[config.mk]
export PLATFORM = asap7
export DESIGN_NAME = code_entry
export DESIGN_NICKNAME = d
export VERILOG_FILES = /design/src/rtl/code_entry.sv
export SDC_FILE = /design/constraint.sdc
export NUM_CORES = 1
export LEC_CHECK = 0
export BUFFER_PORTS_ARGS = -buffer_cell BUFx4_ASAP7_75t_R
export CAP_MARGIN = 10
export CORE_UTILIZATION = 54
export CORNER = TC
export DETAILED_ROUTE_END_ITERATION = 10
export MAX_ROUTING_LAYER = M5
export PLACE_DENSITY = 0.8
export SETUP_SLACK_MARGIN = 50.0
export SLEW_MARGIN = 20
export SYNTH_ARGS = -nofsm -noshare
export SYNTH_HDL_FRONTEND = slang
export SYNTH_SLANG_ARGS = --single-unit
export TNS_END_PERCENT = 1
[constraint.sdc]
# times in ps, capacitances in fF
create_clock -name clk -period 250 [get_ports clk]
set_input_delay 0 -clock clk [delete_from_list [all_inputs] [get_ports clk]]
set_output_delay 0 -clock clk [all_outputs]
set_load 1 [all_outputs]
[src/rtl/code_entry.sv]
// Secret-code entry for a two-player code-breaking game: the chosen setter
// presses their enter button to store four colour digits, then the code locks.
module code_entry #(
  parameter int DIGIT_W   = 3,
  parameter int MAX_COLOR = 5
) (
  input  logic                 clk,
  input  logic                 reset,
  input  logic                 take_code,
  input  logic                 active_p,
  input  logic                 enterA,
  input  logic                 enterB,
  input  logic [DIGIT_W-1:0]   digit,
  output logic [4*DIGIT_W-1:0] code,
  output logic [1:0]           digit_idx,
  output logic                 code_valid,
  output logic                 guesser,
  output logic                 err,
  output logic [1:0]           state_dbg
);

  // state_dbg encoding: 0 = IDLE, 1 = ENTER, 2 = LOCKED
  typedef enum logic [1:0] {
    IDLE   = 2'd0,
    ENTER  = 2'd1,
    LOCKED = 2'd2
  } state_t;

  localparam logic [DIGIT_W:0] MAX_EXT = (DIGIT_W+1)'(MAX_COLOR);

  state_t                 state, state_n;
  logic                   setter, setter_n;
  logic [4*DIGIT_W-1:0]   code_n;
  logic [1:0]             idx_n;
  logic                   err_n;
  logic                   a_q, b_q;
  logic                   a_press, b_press, counted, digit_ok;

  // Rising-edge detect: a held button only counts on its first high sample.
  assign a_press  = enterA & ~a_q;
  assign b_press  = enterB & ~b_q;
  assign counted  = setter ? a_press : b_press;
  assign digit_ok = ({1'b0, digit} <= MAX_EXT);

  always_comb begin
    state_n  = state;
    setter_n = setter;
    code_n   = code;
    idx_n    = digit_idx;
    err_n    = 1'b0;
    case (state)
      IDLE: begin
        if (take_code) begin
          state_n  = ENTER;
          setter_n = active_p;
          code_n   = '0;
          idx_n    = 2'd0;
        end
      end
      ENTER: begin
        if (!take_code) begin
          state_n = IDLE;
          code_n  = '0;
          idx_n   = 2'd0;
        end else if (counted) begin
          if (digit_ok) begin
            // Digit 0 lands in the most significant field.
            for (int i = 0; i < 4; i++) begin
              if (digit_idx == 2'(i)) code_n[(3-i)*DIGIT_W +: DIGIT_W] = digit;
            end
            idx_n = digit_idx + 2'd1;
            if (digit_idx == 2'd3) state_n = LOCKED;
          end else begin
            err_n = 1'b1;
          end
        end
      end
      LOCKED: begin
      end
      default: state_n = IDLE;
    endcase
  end

  always_ff @(posedge clk or posedge reset) begin
    if (reset) begin
      state     <= IDLE;
      setter    <= 1'b0;
      code      <= '0;
      digit_idx <= 2'd0;
      err       <= 1'b0;
      a_q       <= 1'b0;
      b_q       <= 1'b0;
    end else begin
      state     <= state_n;
      setter    <= setter_n;
      code      <= code_n;
      digit_idx <= idx_n;
      err       <= err_n;
      a_q       <= enterA;
      b_q       <= enterB;
    end
  end

  assign code_valid = (state == LOCKED);
  assign guesser    = (state == LOCKED) & ~setter;
  assign state_dbg  = state;

endmodule

[asap7_excerpts/config.mk]
# Excerpt of asap7/config.mk
# A value set with ?= is a default, which the design's own settings replace.
export DONT_USE_CELLS          = *x1p*_ASAP7* *xp*_ASAP7*
export DONT_USE_CELLS          += SDF* ICG*
export IO_PLACER_H             ?= M4
export IO_PLACER_V             ?= M5
export MIN_ROUTING_LAYER       ?= M2
export MIN_CLK_ROUTING_LAYER   ?= M4
export MAX_ROUTING_LAYER       ?= M7
[asap7_excerpts/tech.lef]
# Excerpt of asap7/lef/asap7_tech_1x_201209.lef
LAYER M1
  TYPE ROUTING ;
  DIRECTION VERTICAL ;
  PITCH 0.036 ;
  WIDTH 0.018 ;
END M1
LAYER M2
  TYPE ROUTING ;
  DIRECTION HORIZONTAL ;
  WIDTH 0.018 ;
  PITCH 0.045 0.036 ;
END M2
LAYER M3
  TYPE ROUTING ;
  DIRECTION VERTICAL ;
  PITCH 0.036 ;
  WIDTH 0.018 ;
END M3
LAYER M4
  TYPE ROUTING ;
  DIRECTION HORIZONTAL ;
  PITCH 0.048 ;
  WIDTH 0.024 ;
END M4
LAYER M5
  TYPE ROUTING ;
  DIRECTION VERTICAL ;
  PITCH 0.048 ;
  WIDTH 0.024 ;
END M5
LAYER M6
  TYPE ROUTING ;
  DIRECTION HORIZONTAL ;
  PITCH 0.064 ;
  WIDTH 0.032 ;
END M6
LAYER M7
  TYPE ROUTING ;
  DIRECTION VERTICAL ;
  PITCH 0.064 ;
  WIDTH 0.032 ;
  TYPE ROUTING ;
  DIRECTION VERTICAL ;
END M7
# Excerpt of asap7/lef/asap7sc7p5t_28_R_1x_220121a.lef
SITE asap7sc7p5t
  CLASS CORE ;
  SIZE 0.054 BY 0.270 ;
END asap7sc7p5t
[asap7_excerpts/setRC.tcl]
# Excerpt of asap7/setRC.tcl
# kohm/um and fF/um, for estimates until the routed wires are extracted.
set_layer_rc -layer M2 -resistance 4.62311E-02 -capacitance 1.84542E-01
set_layer_rc -layer M3 -resistance 3.63251E-02 -capacitance 1.53955E-01
set_layer_rc -layer M4 -resistance 2.03083E-02 -capacitance 1.89434E-01
set_layer_rc -layer M5 -resistance 1.93005E-02 -capacitance 1.71593E-01
set_layer_rc -layer M6 -resistance 1.18619E-02 -capacitance 1.76146E-01
set_layer_rc -layer M7 -resistance 1.25311E-02 -capacitance 1.47030E-01
set_wire_rc -signal -resistance 3.23151E-02 -capacitance 1.73323E-01
set_wire_rc -clock -resistance 5.13971E-02 -capacitance 1.44549E-01
[asap7_excerpts/cells.lib]
/* An excerpt, not the whole library; the values are those that the flow read. It holds, for a
   selection of cell families, the type with the most instances after synthesis of the first run. It
   also covers part of the worst setup path after layout of the first run. Delay tables are given
   for some arcs of that path, cut to the rows and columns near its slews and loads. Of an arc's
   conditions, only those that set its delay on the path are kept. All files have the units and
   conditions of the first. Everything else is left out. */
/* asap7/lib/NLDM/asap7sc7p5t_AO_RVT_TT_nldm_211120.lib.gz */
library (asap7sc7p5t_AO_RVT_TT_nldm_211120) {
  delay_model : table_lookup;
  capacitive_load_unit (1,ff);
  leakage_power_unit : "1pW";
  time_unit : "1ps";
  voltage_unit : "1V";
  input_threshold_pct_fall : 50;
  input_threshold_pct_rise : 50;
  nom_temperature : 25;
  nom_voltage : 0.7;
  output_threshold_pct_fall : 50;
  output_threshold_pct_rise : 50;
  slew_lower_threshold_pct_fall : 10;
  slew_lower_threshold_pct_rise : 10;
  slew_upper_threshold_pct_fall : 90;
  slew_upper_threshold_pct_rise : 90;
  operating_conditions (PVT_0P7V_25C) {
    process : 1;
    temperature : 25;
    voltage : 0.7;
  }
  lu_table_template (delay_template_7x7_x1) {
    variable_1 : input_net_transition;
    variable_2 : total_output_net_capacitance;
  }
  cell (AO21x2_ASAP7_75t_R) {
    area : 0.10206;
    leakage_power () {
      value : 173.034;
    }
    pin (Y) {
      direction : output;
      function : "(A1 * A2) + (B)";
      timing () {
        related_pin : "B";
        timing_sense : positive_unate;
        timing_type : combinational;
        when : "(!A1 * A2)";
        cell_rise (delay_template_7x7_x1) {
          index_1 ("10, 20, 40");
          index_2 ("1.44, 2.88");
          values ( \
            "17.4474, 20.7418", \
            "20.6927, 23.9607", \
            "25.7721, 29.0122" \
          );
        }
      }
    }
    pin (A1) {
      direction : input;
      capacitance : 0.556339;
    }
    pin (A2) {
      direction : input;
      capacitance : 0.5718;
    }
    pin (B) {
      direction : input;
      capacitance : 0.572446;
    }
  }
  cell (AO32x1_ASAP7_75t_R) {
    area : 0.11664;
    pin (Y) {
      direction : output;
      function : "(A1 * A2 * A3) + (B1 * B2)";
      timing () {
        related_pin : "B2";
        timing_sense : positive_unate;
        timing_type : combinational;
        when : "(A1 * A2 * !A3 * B1)";
        cell_rise (delay_template_7x7_x1) {
          index_1 ("5, 10");
          index_2 ("0.72, 1.44, 2.88, 5.76");
          values ( \
            "22.6965, 26.6416, 33.3191, 45.265", \
            "23.8189, 27.7718, 34.4384, 46.3885" \
          );
        }
      }
    }
    pin (A1) {
      direction : input;
      capacitance : 0.502399;
    }
    pin (A2) {
      direction : input;
      capacitance : 0.416872;
    }
    pin (A3) {
      direction : input;
      capacitance : 0.465327;
    }
    pin (B1) {
      direction : input;
      capacitance : 0.443051;
    }
    pin (B2) {
      direction : input;
      capacitance : 0.401133;
    }
  }
}
/* asap7/lib/NLDM/asap7sc7p5t_INVBUF_RVT_TT_nldm_220122.lib.gz */
library (asap7sc7p5t_INVBUF_RVT_TT_nldm_211120) {
  lu_table_template (delay_template_7x7_x1) {
    variable_1 : input_net_transition;
    variable_2 : total_output_net_capacitance;
  }
  cell (BUFx6f_ASAP7_75t_R) {
    area : 0.1458;
    pin (Y) {
      direction : output;
      function : "A";
      timing () {
        related_pin : "A";
        timing_sense : positive_unate;
        timing_type : combinational;
        cell_rise (delay_template_7x7_x1) {
          index_1 ("20, 40");
          index_2 ("5.76, 11.52, 23.04");
          values ( \
            "22.1322, 26.3731, 34.3126", \
            "27.1907, 31.4782, 39.4574" \
          );
        }
      }
    }
    pin (A) {
      direction : input;
      capacitance : 1.20287;
    }
  }
  cell (INVx1_ASAP7_75t_R) {
    area : 0.04374;
    leakage_power () {
      value : 51.1588;
    }
    pin (Y) {
      direction : output;
      function : "!A";
    }
    pin (A) {
      direction : input;
      capacitance : 0.619928;
    }
  }
}
/* asap7/lib/NLDM/asap7sc7p5t_OA_RVT_TT_nldm_211120.lib.gz */
library (asap7sc7p5t_OA_RVT_TT_nldm_211120) {
  cell (OA21x2_ASAP7_75t_R) {
    area : 0.10206;
    leakage_power () {
      value : 177.822;
    }
    pin (Y) {
      direction : output;
      function : "(A1 * B) + (A2 * B)";
    }
    pin (A1) {
      direction : input;
      capacitance : 0.554684;
    }
    pin (A2) {
      direction : input;
      capacitance : 0.584891;
    }
    pin (B) {
      direction : input;
      capacitance : 0.572654;
    }
  }
}
/* asap7/lib/NLDM/asap7sc7p5t_SEQ_RVT_TT_nldm_220123.lib */
library (asap7sc7p5t_SEQ_RVT_TT_nldm_220123) {
  lu_table_template (delay_template_7x7) {
    variable_1 : input_net_transition;
    variable_2 : total_output_net_capacitance;
  }
  cell (DFFASRHQNx1_ASAP7_75t_R) {
    area : 0.37908;
    leakage_power () {
      value : 288.555;
    }
    pin (QN) {
      direction : output;
      function : "IQN";
      timing () {
        related_pin : "CLK";
        timing_sense : non_unate;
        timing_type : rising_edge;
        cell_rise (delay_template_7x7) {
          index_1 ("20, 40");
          index_2 ("2.88, 5.76");
          values ( \
            "70.0939, 84.197", \
            "75.668, 89.7751" \
          );
        }
      }
    }
    pin (CLK) {
      direction : input;
      capacitance : 0.462899;
    }
    pin (D) {
      direction : input;
      capacitance : 0.561679;
    }
    pin (RESETN) {
      direction : input;
      capacitance : 0.73979;
    }
    pin (SETN) {
      direction : input;
      capacitance : 1.07945;
    }
    ff (IQN,IQNN) {
      clear : "!SETN";
      clocked_on : "CLK";
      next_state : "!D";
      preset : "!RESETN";
    }
  }
}
/* asap7/lib/NLDM/asap7sc7p5t_SIMPLE_RVT_TT_nldm_211120.lib.gz */
library (asap7sc7p5t_SIMPLE_RVT_TT_nldm_211120) {
  lu_table_template (delay_template_7x7_x1) {
    variable_1 : input_net_transition;
    variable_2 : total_output_net_capacitance;
  }
  cell (AND2x4_ASAP7_75t_R) {
    area : 0.1458;
    pin (Y) {
      direction : output;
      function : "(A * B)";
      timing () {
        related_pin : "B";
        timing_sense : positive_unate;
        timing_type : combinational;
        cell_rise (delay_template_7x7_x1) {
          index_1 ("20, 40, 80, 160");
          index_2 ("2.88, 5.76");
          values ( \
            "23.3771, 26.9482", \
            "28.2726, 31.9331", \
            "34.775, 38.4717", \
            "43.2358, 47.1337" \
          );
        }
      }
    }
    pin (A) {
      direction : input;
      capacitance : 1.02282;
    }
    pin (B) {
      direction : input;
      capacitance : 0.986417;
    }
  }
  cell (AND4x1_ASAP7_75t_R) {
    area : 0.10206;
    pin (Y) {
      direction : output;
      function : "(A * B * C * D)";
      timing () {
        related_pin : "B";
        timing_sense : positive_unate;
        timing_type : combinational;
        cell_rise (delay_template_7x7_x1) {
          index_1 ("5, 10, 20");
          index_2 ("0.72, 1.44, 2.88");
          values ( \
            "27.9987, 32.177, 39.1535", \
            "29.0644, 33.2194, 40.2012", \
            "31.2459, 35.3909, 42.3627" \
          );
        }
      }
    }
    pin (A) {
      direction : input;
      capacitance : 0.59462;
    }
    pin (B) {
      direction : input;
      capacitance : 0.552521;
    }
    pin (C) {
      direction : input;
      capacitance : 0.549304;
    }
    pin (D) {
      direction : input;
      capacitance : 0.567779;
    }
  }
}
[Word-level counts from Yosys, hierarchy flattened]
Cells that the tools add are included.
Word-level totals
  register bits after elaboration: 20
  logic and storage cells: 66
Cells by class
  mux-type cells: 25
  add/sub/neg operators: 1
  equal/unequal tests: 12
  reductions and logical operators: 10
  bitwise logic cells: 7
  $lt $le $gt $ge: 1
Operators with widths (count)
  $mux 12: 4
  $reduce_and 5->1: 5
  $pmux 12 s2: 1
  $mux 2: 9
  $ne 3x3->1 const B: 6
  $mux 3: 4
  $eq 2x2->1 const B: 3
  $pmux 2 s3: 1
  $mux 1: 5
  $eq 2x1->1 const B: 2
  $logic_not 2->1: 2
  $not 1->1: 4
  $pmux 2 s2: 1
  $reduce_and 4->1: 1
  $and 1x1->1: 3
  $le 3x3->1 const B: 1
  $add 2x1->2 const B: 1
  $ne 2x2->1 const B: 1
  $reduce_and 2->1: 1
  $reduce_bool 2->1: 1

[Logic depth before layout (Yosys ltp)]
Gate-level depths: netlist of the first run.
  word-level depth: 6
  gate-level depth with buffers: 6
  depth with buffers taken out: 4

[Worst setup path after synthesis of the first run]
No wires, ideal clock.
  path type: register to register
  from: reg state[0], in the netlist state_dbg[0]
  to: reg code[3]
  arrival time: 203.6 ps
  slack: 27.5 ps
  clock period less this slack: 222.5 ps
  cell stages (with the launch flop): 6
  path buffers: 1
  setup time: 18.8 ps
  cell sequence: DFFASRHQNx1 INVx5 OAI21x1 BUFx4f OA21x2 AO22x2
Between the ends
  longest elaborated chain between the ends: 3
  elaborated cells on any way between the ends: 9
  classes of those cells: eq/ne (5); mux (1); reduce/logical (3)
Ends and longest elaborated chain
  start, declared: RTL line 31  | state_t state, state_n;
  start signal, assigned: RTL line 94  | state <= state_n;
  $eq 2x1->1 / $logic_not 2->1 (equally long branches): RTL line 51  | case (state)
  $ne 3x3->1 (no line), or another cell as far along
  $reduce_and 5->1 (no line)
  end signal, assigned: RTL line 96  | code <= code_n;
  end, declared: RTL line 14  | output logic [4*DIGIT_W-1:0] code,
Several ways; a longest one is shown, not always the timed one.
A chain may end at the register's enable or synchronous reset.

[Worst setup path after layout of the first run]
  from: reg setter
  to: reg code[1]
Between the ends
  longest elaborated chain between the ends: 3
Ends and longest elaborated chain
  start, declared: RTL line 32  | logic setter, setter_n;
  start signal, assigned: RTL line 95  | setter <= setter_n;
  $mux 1: RTL line 42  | assign counted = setter ? a_press : b_press;
  $ne 3x3->1 (no line)
  $reduce_and 5->1 (no line)
Every way passes these cells.

[The excerpt's cells in the synthesized netlist of the first run]
Cells by type
  DFFASRHQNx1: count 20, area 7.582 µm²
  INVx1: count 17, area 0.744 µm²
  OA21x2: count 15, area 1.531 µm²
  AO21x2: count 12, area 1.225 µm²
  AND4x1: count 11, area 1.123 µm²
  BUFx6f: count 2, area 0.292 µm²
  AO32x1: count 2, area 0.233 µm²
  AND2x4: count 1, area 0.146 µm²
  types not in the excerpt (18): count 41, area 3.878 µm²
  total: count 121, area 16.752 µm²

[Cell delays on the worst setup path of the routed design of the first run]
Loads are pin plus wire capacitance. Wire resistance can move a delay away from a plain table lookup.
Start of the path
  path type: register to register
  launch clock arrival: 46.0 ps
Arcs
  DFFASRHQNx1: pins CLK to QN, edges rise to rise, wire delay to the input 0.0 ps, input slew 33.5 ps, output load 3.13 fF, cell delay 75.0 ps, output arrival 120.9 ps
  AND2x4: pins B to Y, edges rise to rise, wire delay to the input 0.2 ps, input slew 41.9 ps, output load 1.74 fF, cell delay 27.1 ps, output arrival 148.2 ps
  AO32x1: pins B2 to Y, edges rise to rise, wire delay to the input 0.1 ps, input slew 10.0 ps, output load 2.85 fF, cell delay 34.2 ps, output arrival 182.5 ps
  BUFx6f: pins A to Y, edges rise to rise, wire delay to the input 0.2 ps, input slew 31.8 ps, output load 9.68 fF, cell delay 27.7 ps, output arrival 210.4 ps
  AND4x1: pins B to Y, edges rise to rise, wire delay to the input 1.0 ps, input slew 19.9 ps, output load 0.87 fF, cell delay 32.1 ps, output arrival 243.5 ps
  AO21x2: pins B to Y, edges rise to rise, wire delay to the input 0.1 ps, input slew 16.1 ps, output load 0.81 fF, cell delay 18.0 ps, output arrival 261.6 ps
At the end point
  arrival time: 261.6 ps
  data required time: 281.1 ps
  slack: 19.5 ps

==> reports/metrics.cfg, run 1 <==
[synth]
synth_area_per_cell_um2 = 0.138
yosysWarnings = 1
synth_area_um2 = 16.8
synth-seq-cells = 20
netlist_instances = 121
synth_cell_types = 26
ys_seq_area_share_pct = 45.3

[sta]
finalMaxSlewViolations = 0
final_hold_viol_count = 0
finClkSkew_ps = 3.66
max_clock_freq_mhz = 4340
rsz0062_at_grt = true
worst_slew_pin_slew_ps = 164
finalSetupViolations = 0
setup_slack_ps = 19.5
post-route-period-util_pct = 92.2
slew_headroom_pct = 48.7
fin_crit_ps = 231
finalSetupTns_ps = 0

[floorplan]
start_util_pct = 56.3
dieArea_um2 = 57.3
num_rows = 20
design.core.area_um2 = 29.7
die_w_um = 7.57
die-height_um = 7.57
num_io_pins = 28

[pwr]
power_density_nw_per_um2 = 6780
leakage_nw = 20.6
vdd_drop_max_mv = 5.68

[final_layout]
seq_area_um2 = 7.58
drive_gt1_share_pct = 47.6
stdcell_area_um2 = 22.9
final_cell_mix = BUFx4 (27), DFFASRHQNx1 (20), TIEHIx1 (20)
final_common_cell = BUFx4
multi_input_area_um2 = 7.41
fin_nets = 195
n_fill_cell = 147
antenna_cells = 0
syn_to_final_growth_pct = 37.0

[clock_tree]
max-clock-path-buffers = 2
clk_latency_ps = 46
h-tree-depth = 1
cts_tree = built
cts-root-buf = BUFx2
cts.sinks = 20
clk_pin_slew_worst_paths_ps = 33
cts_buffers = 3

[critical_path]
required_ps = 281
critPathArrivalTime_ps = 262
worstPathMaxFanout = 14
worst_setup_path_end_kind = flip-flop
path_class = flip-flop to flip-flop
start_kind = flip-flop

[detailed_routing]
dr_wl_m3_um = 178
wl_m4_um = 26
drt-total-wl_um = 349
first_pass_iters = 3
drc = 0
via_count = 1374
antenna_left = 0
wl_m2_um = 126
drt_iter0_drc = 68
wl_per_cell_um = 1.55
viasPerCell = 6.11

[place]
dp_hpwl_um = 239
place_area_um2 = 21.4
portBuffers = 27
dp_slack_ps = 20.0
gp_congestion = 0.521

[run]
drv_cap = 0

[global_routing]
grt_max_degree = 29
grt_use_total_pct = 9.91
grt.overflow.total = 0
grt_pass1_vias = 1281
grt_pass1_wl_um = 576

[run_status]
status = finished, final reports clean

[hold_path]
hold_path_class = primary input to flip-flop

registers in the layout (all words and copies together) (netlist names):
signal / count
a_q: 1
b_q: 1
code: 12
digit_idx: 2
err: 1
setter: 1
state_dbg: 2
critical path, stage by stage (launching register included):
cell and delay, ps:
DFFASRHQNx1 75, AND2x4 27, AO32x1 34, BUFx6f 28, AND4x1 32, AO21x2 18
cell families (layout without fill, tap and decap cells):
family                 count (synthesis)  after routing  share of synthesized area [%]
other                                  1             20                          0.261
DFF                                   20             20                           45.3
buffers and inverters                 27             72                           10.3
and+or+nand+nor                       40             40                           23.2
AOI/OAI and AO/OA                     33             33                           21.0
through the flow:
| step | instances | util, % | hold slack (ps) | power (mW) |
|---|---|---|---|---|
| finish | 225 | 77.2 | 9.37 | 0.156 |
| floorplan | 140 | - | -10.4 | 0.0892 |
| global placement | 206 | 71.8 | 13.8 | 0.0972 |
| global route | 225 | 77.2 | 7.61 | 0.160 |
| CTS | 224 | 76.9 | 0.286 | 0.156 |
| detailed placement | 206 | 71.8 | 14.1 | 0.0976 |
final timing paths:
path	slack, ps	end	startpoint	cells past startpoint
worst max-delay path	19	code[1]$_DFFE_PP0P_	setter$_DFFE_PP0P_	5
worst min-delay path	9	a_q$_DFF_PP0_	enterA	4
worst max register to register	19	code[1]$_DFFE_PP0P_	setter$_DFFE_PP0P_	5
worst min register to register	81	code[3]$_DFFE_PP0P_	code[3]$_DFFE_PP0P_	3
max in group asynchronous	207	digit_idx[1]$_DFFE_PP0P_	reset	3
min in group asynchronous	13	a_q$_DFF_PP0_	reset	3
routing by layer:
metal	GRT usage, %	part of all wire, %	vias up
M1	-	-	536
M2	17.7	36	730
M3	15.0	51	85
M4	1.57	7.4	23
M5	3.06	4.9	0
M6	-	0	0
M7	-	0	-
synthesized netlist by cell type, drive strengths merged:
master	count	share of area [%]
NOR2	2	1.0
OAI21	2	1.4
AND4	11	6.7
AND5	1	0.70
AND3	12	6.3
AND2	4	2.4
OR4	2	1.2
TIEHI	1	0.26
OR5	4	2.8
NAND2	2	1.0
AO21	12	7.3
AO32	2	1.4
OR3	2	1.0
OA21	15	9.1
AOI22	1	0.87
DFFASRHQN	20	45
AO22	1	0.87
INV	20	5.9
BUF	7	4.4
area by class of cell:
type / instances / area share [%]
tap: 40 / 5.08
clock buffer: 4 / 1.72
sequential: 20 / 33.0
tie: 20 / 3.81
timing repair buffer: 48 / 19.7
multi-input combinational: 73 / 32.3
inverter: 20 / 4.38
report_power, final:
group | internal [mW] | total [mW] | leakage (nW) | switching, mW
logic | 0.0174 | 0.0397 | 17.2 | 0.0223
clock network | 0.0258 | 0.0543 | 0.443 | 0.0285
registers | 0.0594 | 0.0616 | 2.99 | 0.00227
what timing repair did:
action                     4_1_cts  5_1_grt
setup buffers                    2        0
resized for setup                2        0
pin swaps                        1        0
hold buffers                    12        1
setup endpoints to repair       17       19
hold endpoints to repair        33        1
(Power assumes the default switching activity.)
==> inputs of run 2 (changes only) <==
==> constraint.sdc (replaced) <==
# times in ps, capacitances in fF
create_clock -name clk -period 243 [get_ports clk]
set_input_delay 0 -clock clk [delete_from_list [all_inputs] [get_ports clk]]
set_output_delay 0 -clock clk [all_outputs]
set_load 1 [all_outputs]
==> reports/metrics.cfg, run 2 (synthesis gave the netlist of run 1 again) <==
[sta]
finalMaxSlewViolations = 0
fin_crit_ps = 232
max_clock_freq_mhz = 4320
hold_ws_ps = 6.53
final_hold_viol_count = 0
rsz0062_at_grt = true
finalSetupTns_ps = 0
slew_headroom_pct = 48.0
finalSetupViolations = 0
post-route-period-util_pct = 95.3
finClkSkew_ps = 4.00
worst_slew_pin_slew_ps = 166

[detailed_routing]
drc = 0
drt_iter0_drc = 55
drt-total-wl_um = 339
viasPerCell = 6.16
via_count = 1380
antenna_left = 0
first_pass_iters = 4
wl_per_cell_um = 1.51

[run]
drv_cap = 0

[critical_path]
critPathArrivalTime_ps = 263
path_class = flip-flop to flip-flop
worst_setup_path_end_kind = flip-flop
required_ps = 275
worstPathMaxFanout = 14
start_kind = flip-flop

[floorplan]
start_util_pct = 56.3
num_rows = 20
die_w_um = 7.57
dieArea_um2 = 57.3
die-height_um = 7.57
design.core.area_um2 = 29.7
num_io_pins = 28

[global_routing]
grt_pass1_vias = 1304
grt_pass1_wl_um = 576
grt_max_degree = 29
grt.overflow.total = 0
grt_use_total_pct = 9.83

[run_status]
status = finished, final reports clean

[pwr]
power_mw = 0.161
vdd_drop_max_mv = 4.95
power_density_nw_per_um2 = 7020
leakage_nw = 20.5

[hold_path]
hold_path_class = primary input to flip-flop

[place]
place_area_um2 = 21.4
dp_hpwl_um = 244
gp_congestion = 0.534
dp.cells = 206
portBuffers = 27

[clock_tree]
cts_buffers = 3
cts.sinks = 20
h-tree-depth = 1
clk_pin_slew_worst_paths_ps = 35
cts_tree = built
clk_latency_ps = 47
cts-root-buf = BUFx2
max-clock-path-buffers = 2

[final_layout]
n_fill_cell = 154
regMostFlops = code
finalNonFillerCells = 224
final_common_cell = BUFx4
syn_to_final_growth_pct = 36.6
drive_gt1_share_pct = 47.3
stdcell_area_um2 = 22.9
largest_reg_flops = 12
fin_nets = 194
final_cell_mix = BUFx4 (27), DFFASRHQNx1 (20), TIEHIx1 (20)
antenna_cells = 0

-- run 2: cell types whose count changed in the layout (fill, tap and decap cells not counted), sizes merged --
cell | before | now
BUF | 52 | 51
-- run 2: worst paths after layout --
path                            slack [ps]             endpoint                 from  depth (start not counted)
worst min register to register          82  code[3]$_DFFE_PP0P_  code[3]$_DFFE_PP0P_                          3
max in group asynchronous              200  code[6]$_DFFE_PP0P_                reset                          3
worst max-delay path                    11  code[1]$_DFFE_PP0P_   setter$_DFFE_PP0P_                          5
worst min-delay path                     7        a_q$_DFF_PP0_               enterA                          4
worst max register to register          11  code[1]$_DFFE_PP0P_   setter$_DFFE_PP0P_                          5
min in group asynchronous               13  code[9]$_DFFE_PP0P_                reset                          3
-- run 2: worst max-delay path, cell delays in order (launching register included) --
cell and delay [ps]:
DFFASRHQNx1 75, AND2x4 27, AO32x1 34, BUFx6f 27
AND4x1 32, AO21x2 18
-- run 2: where the power goes --
part / switching (mW) / internal, mW
Clock: 0.0307 / 0.0266
Combinational: 0.0225 / 0.0177
Sequential: 0.00233 / 0.0610
-- run 2: layout make-up --
type / count / area, um^2 / share of cell area [%]
inverter: 20 / 1.01 / 4.39
clock buffer: 4 / 0.394 / 1.72
tap: 40 / 1.17 / 5.10
sequential: 20 / 7.58 / 33.1
timing repair buffer: 47 / 4.46 / 19.5
tie: 20 / 0.875 / 3.82
multi-input combinational: 73 / 7.41 / 32.4
-- run 2: routing by layer --
layer	wire length, um	up-vias	global-route usage, %
M1	-	534	-
M2	122	723	17.3
M3	168	102	15.4
M4	33	21	1.43
M5	14	0	2.77
M6	0	0	-
M7	0	-	-
-- run 2: what timing repair did --
| action | in CTS | in global routing |
|---|---|---|
| setup buffers | 1 | 0 |
| hold buffers | 13 | 0 |
| resized for setup | 3 | 1 |
| endpoints found under the setup margin | 17 | 20 |
| hold endpoints to repair | 33 | 0 |
| pin swaps | 1 | 1 |
-- run 2: metrics by stage --
stage	utilization, %	worst slack (ps)
floorplan	-	24.6
global placement	71.8	17.4
detailed placement	71.8	13.5
CTS	76.9	15.2
global route	77.0	10.0
finish	77.0	11.5
==> inputs of run 3 (changes only) <==
--- a/config.mk
+++ b/config.mk
@@ -11,7 +11,7 @@
 export CORNER = TC
 export DETAILED_ROUTE_END_ITERATION = 10
 export MAX_ROUTING_LAYER = M5
-export PLACE_DENSITY = 0.8
+export PLACE_DENSITY = 0.78
 export SETUP_SLACK_MARGIN = 50.0
 export SLEW_MARGIN = 20
 export SYNTH_ARGS = -nofsm -noshare
==> reports/metrics.cfg, run 3 (synthesis gave the netlist of run 1 again) <==
[global_routing]
grt_max_degree = 29
grt_pass1_vias = 1346
grt.overflow.total = 0
grt_use_total_pct = 10.3
grt_pass1_wl_um = 608

[floorplan]
dieArea_um2 = 57.3
design.core.area_um2 = 29.7
num_rows = 20
die_w_um = 7.57
num_io_pins = 28
start_util_pct = 56.3
die-height_um = 7.57

[critical_path]
path_delay_family = flip-flops
critPathSlowestCell = DFFASRHQNx1
worst_setup_path_end_kind = flip-flop
path_class = flip-flop to flip-flop
start_kind = flip-flop
reg2reg_setup_slack_ps = 18
path_buf_inv = 1
timing.rr.start = setter$_DFFE_PP0P_
reg2reg_to = code[9]$_DFFE_PP0P_
required_ps = 275
crit_path_max_incr_delay_ps = 71
critPathArrivalTime_ps = 257
cp_cell_sequence = AND2x4 -> AO32x2 -> BUFx6f -> AND4x1 -> AO21x2
worstPathMaxFanout = 7
r2r_cells = 5

[pwr]
seq_power_share_pct = 38.4
p_switching_mw = 0.0557
p_comb_share_pct = 27.6
internal_power_mw = 0.109
leakage_nw = 21.6
vdd_drop_max_mv = 6.10
clkPwrFrac_pct = 34.0
power_density_nw_per_um2 = 6980
switching_share_pct = 33.8

[detailed_routing]
drt-total-wl_um = 360
first_pass_iters = 3
viasPerCell = 6.21
wl_m4_um = 38
drc = 0
via_count = 1441
antenna_left = 0
wl_per_cell_um = 1.55
dr_wl_m3_um = 178
wl_m2_um = 129
drt_iter0_drc = 65

[sta]
slew_headroom_pct = 48.2
post-route-period-util_pct = 92.6
finalSetupTns_ps = 0
finalMaxSlewViolations = 0
finalSetupViolations = 0
max_clock_freq_mhz = 4440
fin_crit_ps = 225
final_hold_viol_count = 0
rsz0062_at_grt = true
worst_slew_pin_slew_ps = 166
finClkSkew_ps = 4.48

[clock_tree]
cts-root-buf = BUFx2
clk_latency_ps = 46
max-clock-path-buffers = 2
h-tree-depth = 1
cts_tree = built
cts.sinks = 20
cts_buffers = 3
clk_pin_slew_worst_paths_ps = 35

[final_layout]
seq_area_um2 = 7.58
final_common_cell = BUFx4
n_fill_cell = 153
antenna_cells = 0
drive_gt1_share_pct = 49.5
syn_to_final_growth_pct = 41.0
regMostFlops = code
final_cell_mix = BUFx4 (27), DFFASRHQNx1 (20), TIEHIx1 (20)
finalCoreUtilization_pct = 79.4
multi_input_area_um2 = 7.42
largest_reg_flops = 12
fin_nets = 202

[hold_path]
hp-start = digit[0]
whs_path_depth = 4
hold_end = code[0]$_DFFE_PP0P_
hold_path_class = primary input to flip-flop

[place]
portBuffers = 27
gp_congestion = 0.557
dp_hpwl_um = 245

[run]
drv_cap = 0

[run_status]
status = finished, final reports clean

==> run 3: cell count changes in the layout (fill, tap and decap cells not counted), sizes merged <==
cell / delta
BUF: +8
==> run 3: worst max path at each step <==
stage / start / end / depth (start not counted)
floorplan: state_dbg[0]$_DFFE_PP0P_ / code[1]$_DFFE_PP0P_ / 4
global placement: setter$_DFFE_PP0P_ / code[9]$_DFFE_PP0P_ / 5
detailed placement: setter$_DFFE_PP0P_ / code[9]$_DFFE_PP0P_ / 5
CTS: state_dbg[0]$_DFFE_PP0P_ / code[8]$_DFFE_PP0P_ / 5
global route: setter$_DFFE_PP0P_ / code[3]$_DFFE_PP0P_ / 5
finish: setter$_DFFE_PP0P_ / code[9]$_DFFE_PP0P_ / 5
==> run 3: power groups by stage <==
stage | combinational (mW) | sequential [mW] | clock, mW
floorplan | 0.0269 | 0.0649 | 0
global placement | 0.0363 | 0.0652 | 0
detailed placement | 0.0367 | 0.0653 | 0
CTS | 0.0416 | 0.0632 | 0.0565
global route | 0.0476 | 0.0633 | 0.0595
finish | 0.0455 | 0.0632 | 0.0560
==> run 3: tightest hold or removal path, stage by stage <==
cell	delay (ps)
BUFx2	15
BUFx4	26
AND4x1	16
AO21x2	19
==> run 3: layout make-up <==
class | count | area share, %
Tap cell | 40 | 4.94
Clock buffer | 4 | 1.67
Timing Repair Buffer | 55 | 22.0
Multi-Input combinational cell | 73 | 31.4
Sequential cell | 20 | 32.1
Inverter | 20 | 4.20
Tie cell | 20 | 3.70
==> run 3: through the flow <==
step           area [um^2]  setup WS [ps]  total power [mW]  hold slack (ps)  instances
3_5_place_dp          21.6           15.7             0.102             14.2        209
2_1_floorplan         17.6           24.6            0.0918            -10.4        140
6_report              23.6           17.9             0.165             8.26        232
5_1_grt               23.6           12.1             0.170             6.71        232
4_1_cts               23.2           19.2             0.161             7.56        228
3_3_place_gp          21.6           17.4             0.102             13.7        209
==> run 3: timing repair <==
item,in CTS,in global routing
setup buffers,1,4
setup endpoints to repair,17,21
pin swaps,1,6
hold buffers,13,0
gates cloned,1,0
endpoints found under the hold margin,33,0
gates resized for setup,2,2
==> run 3: per-layer routing <==
layer,global-route usage (%),share of wire (%),up-vias
M3,15.9,49,110
M2,18.4,36,761
M4,2.14,11,20
M1,-,-,550
M5,2.33,3.6,0
M7,-,0,-
M6,-,0,0
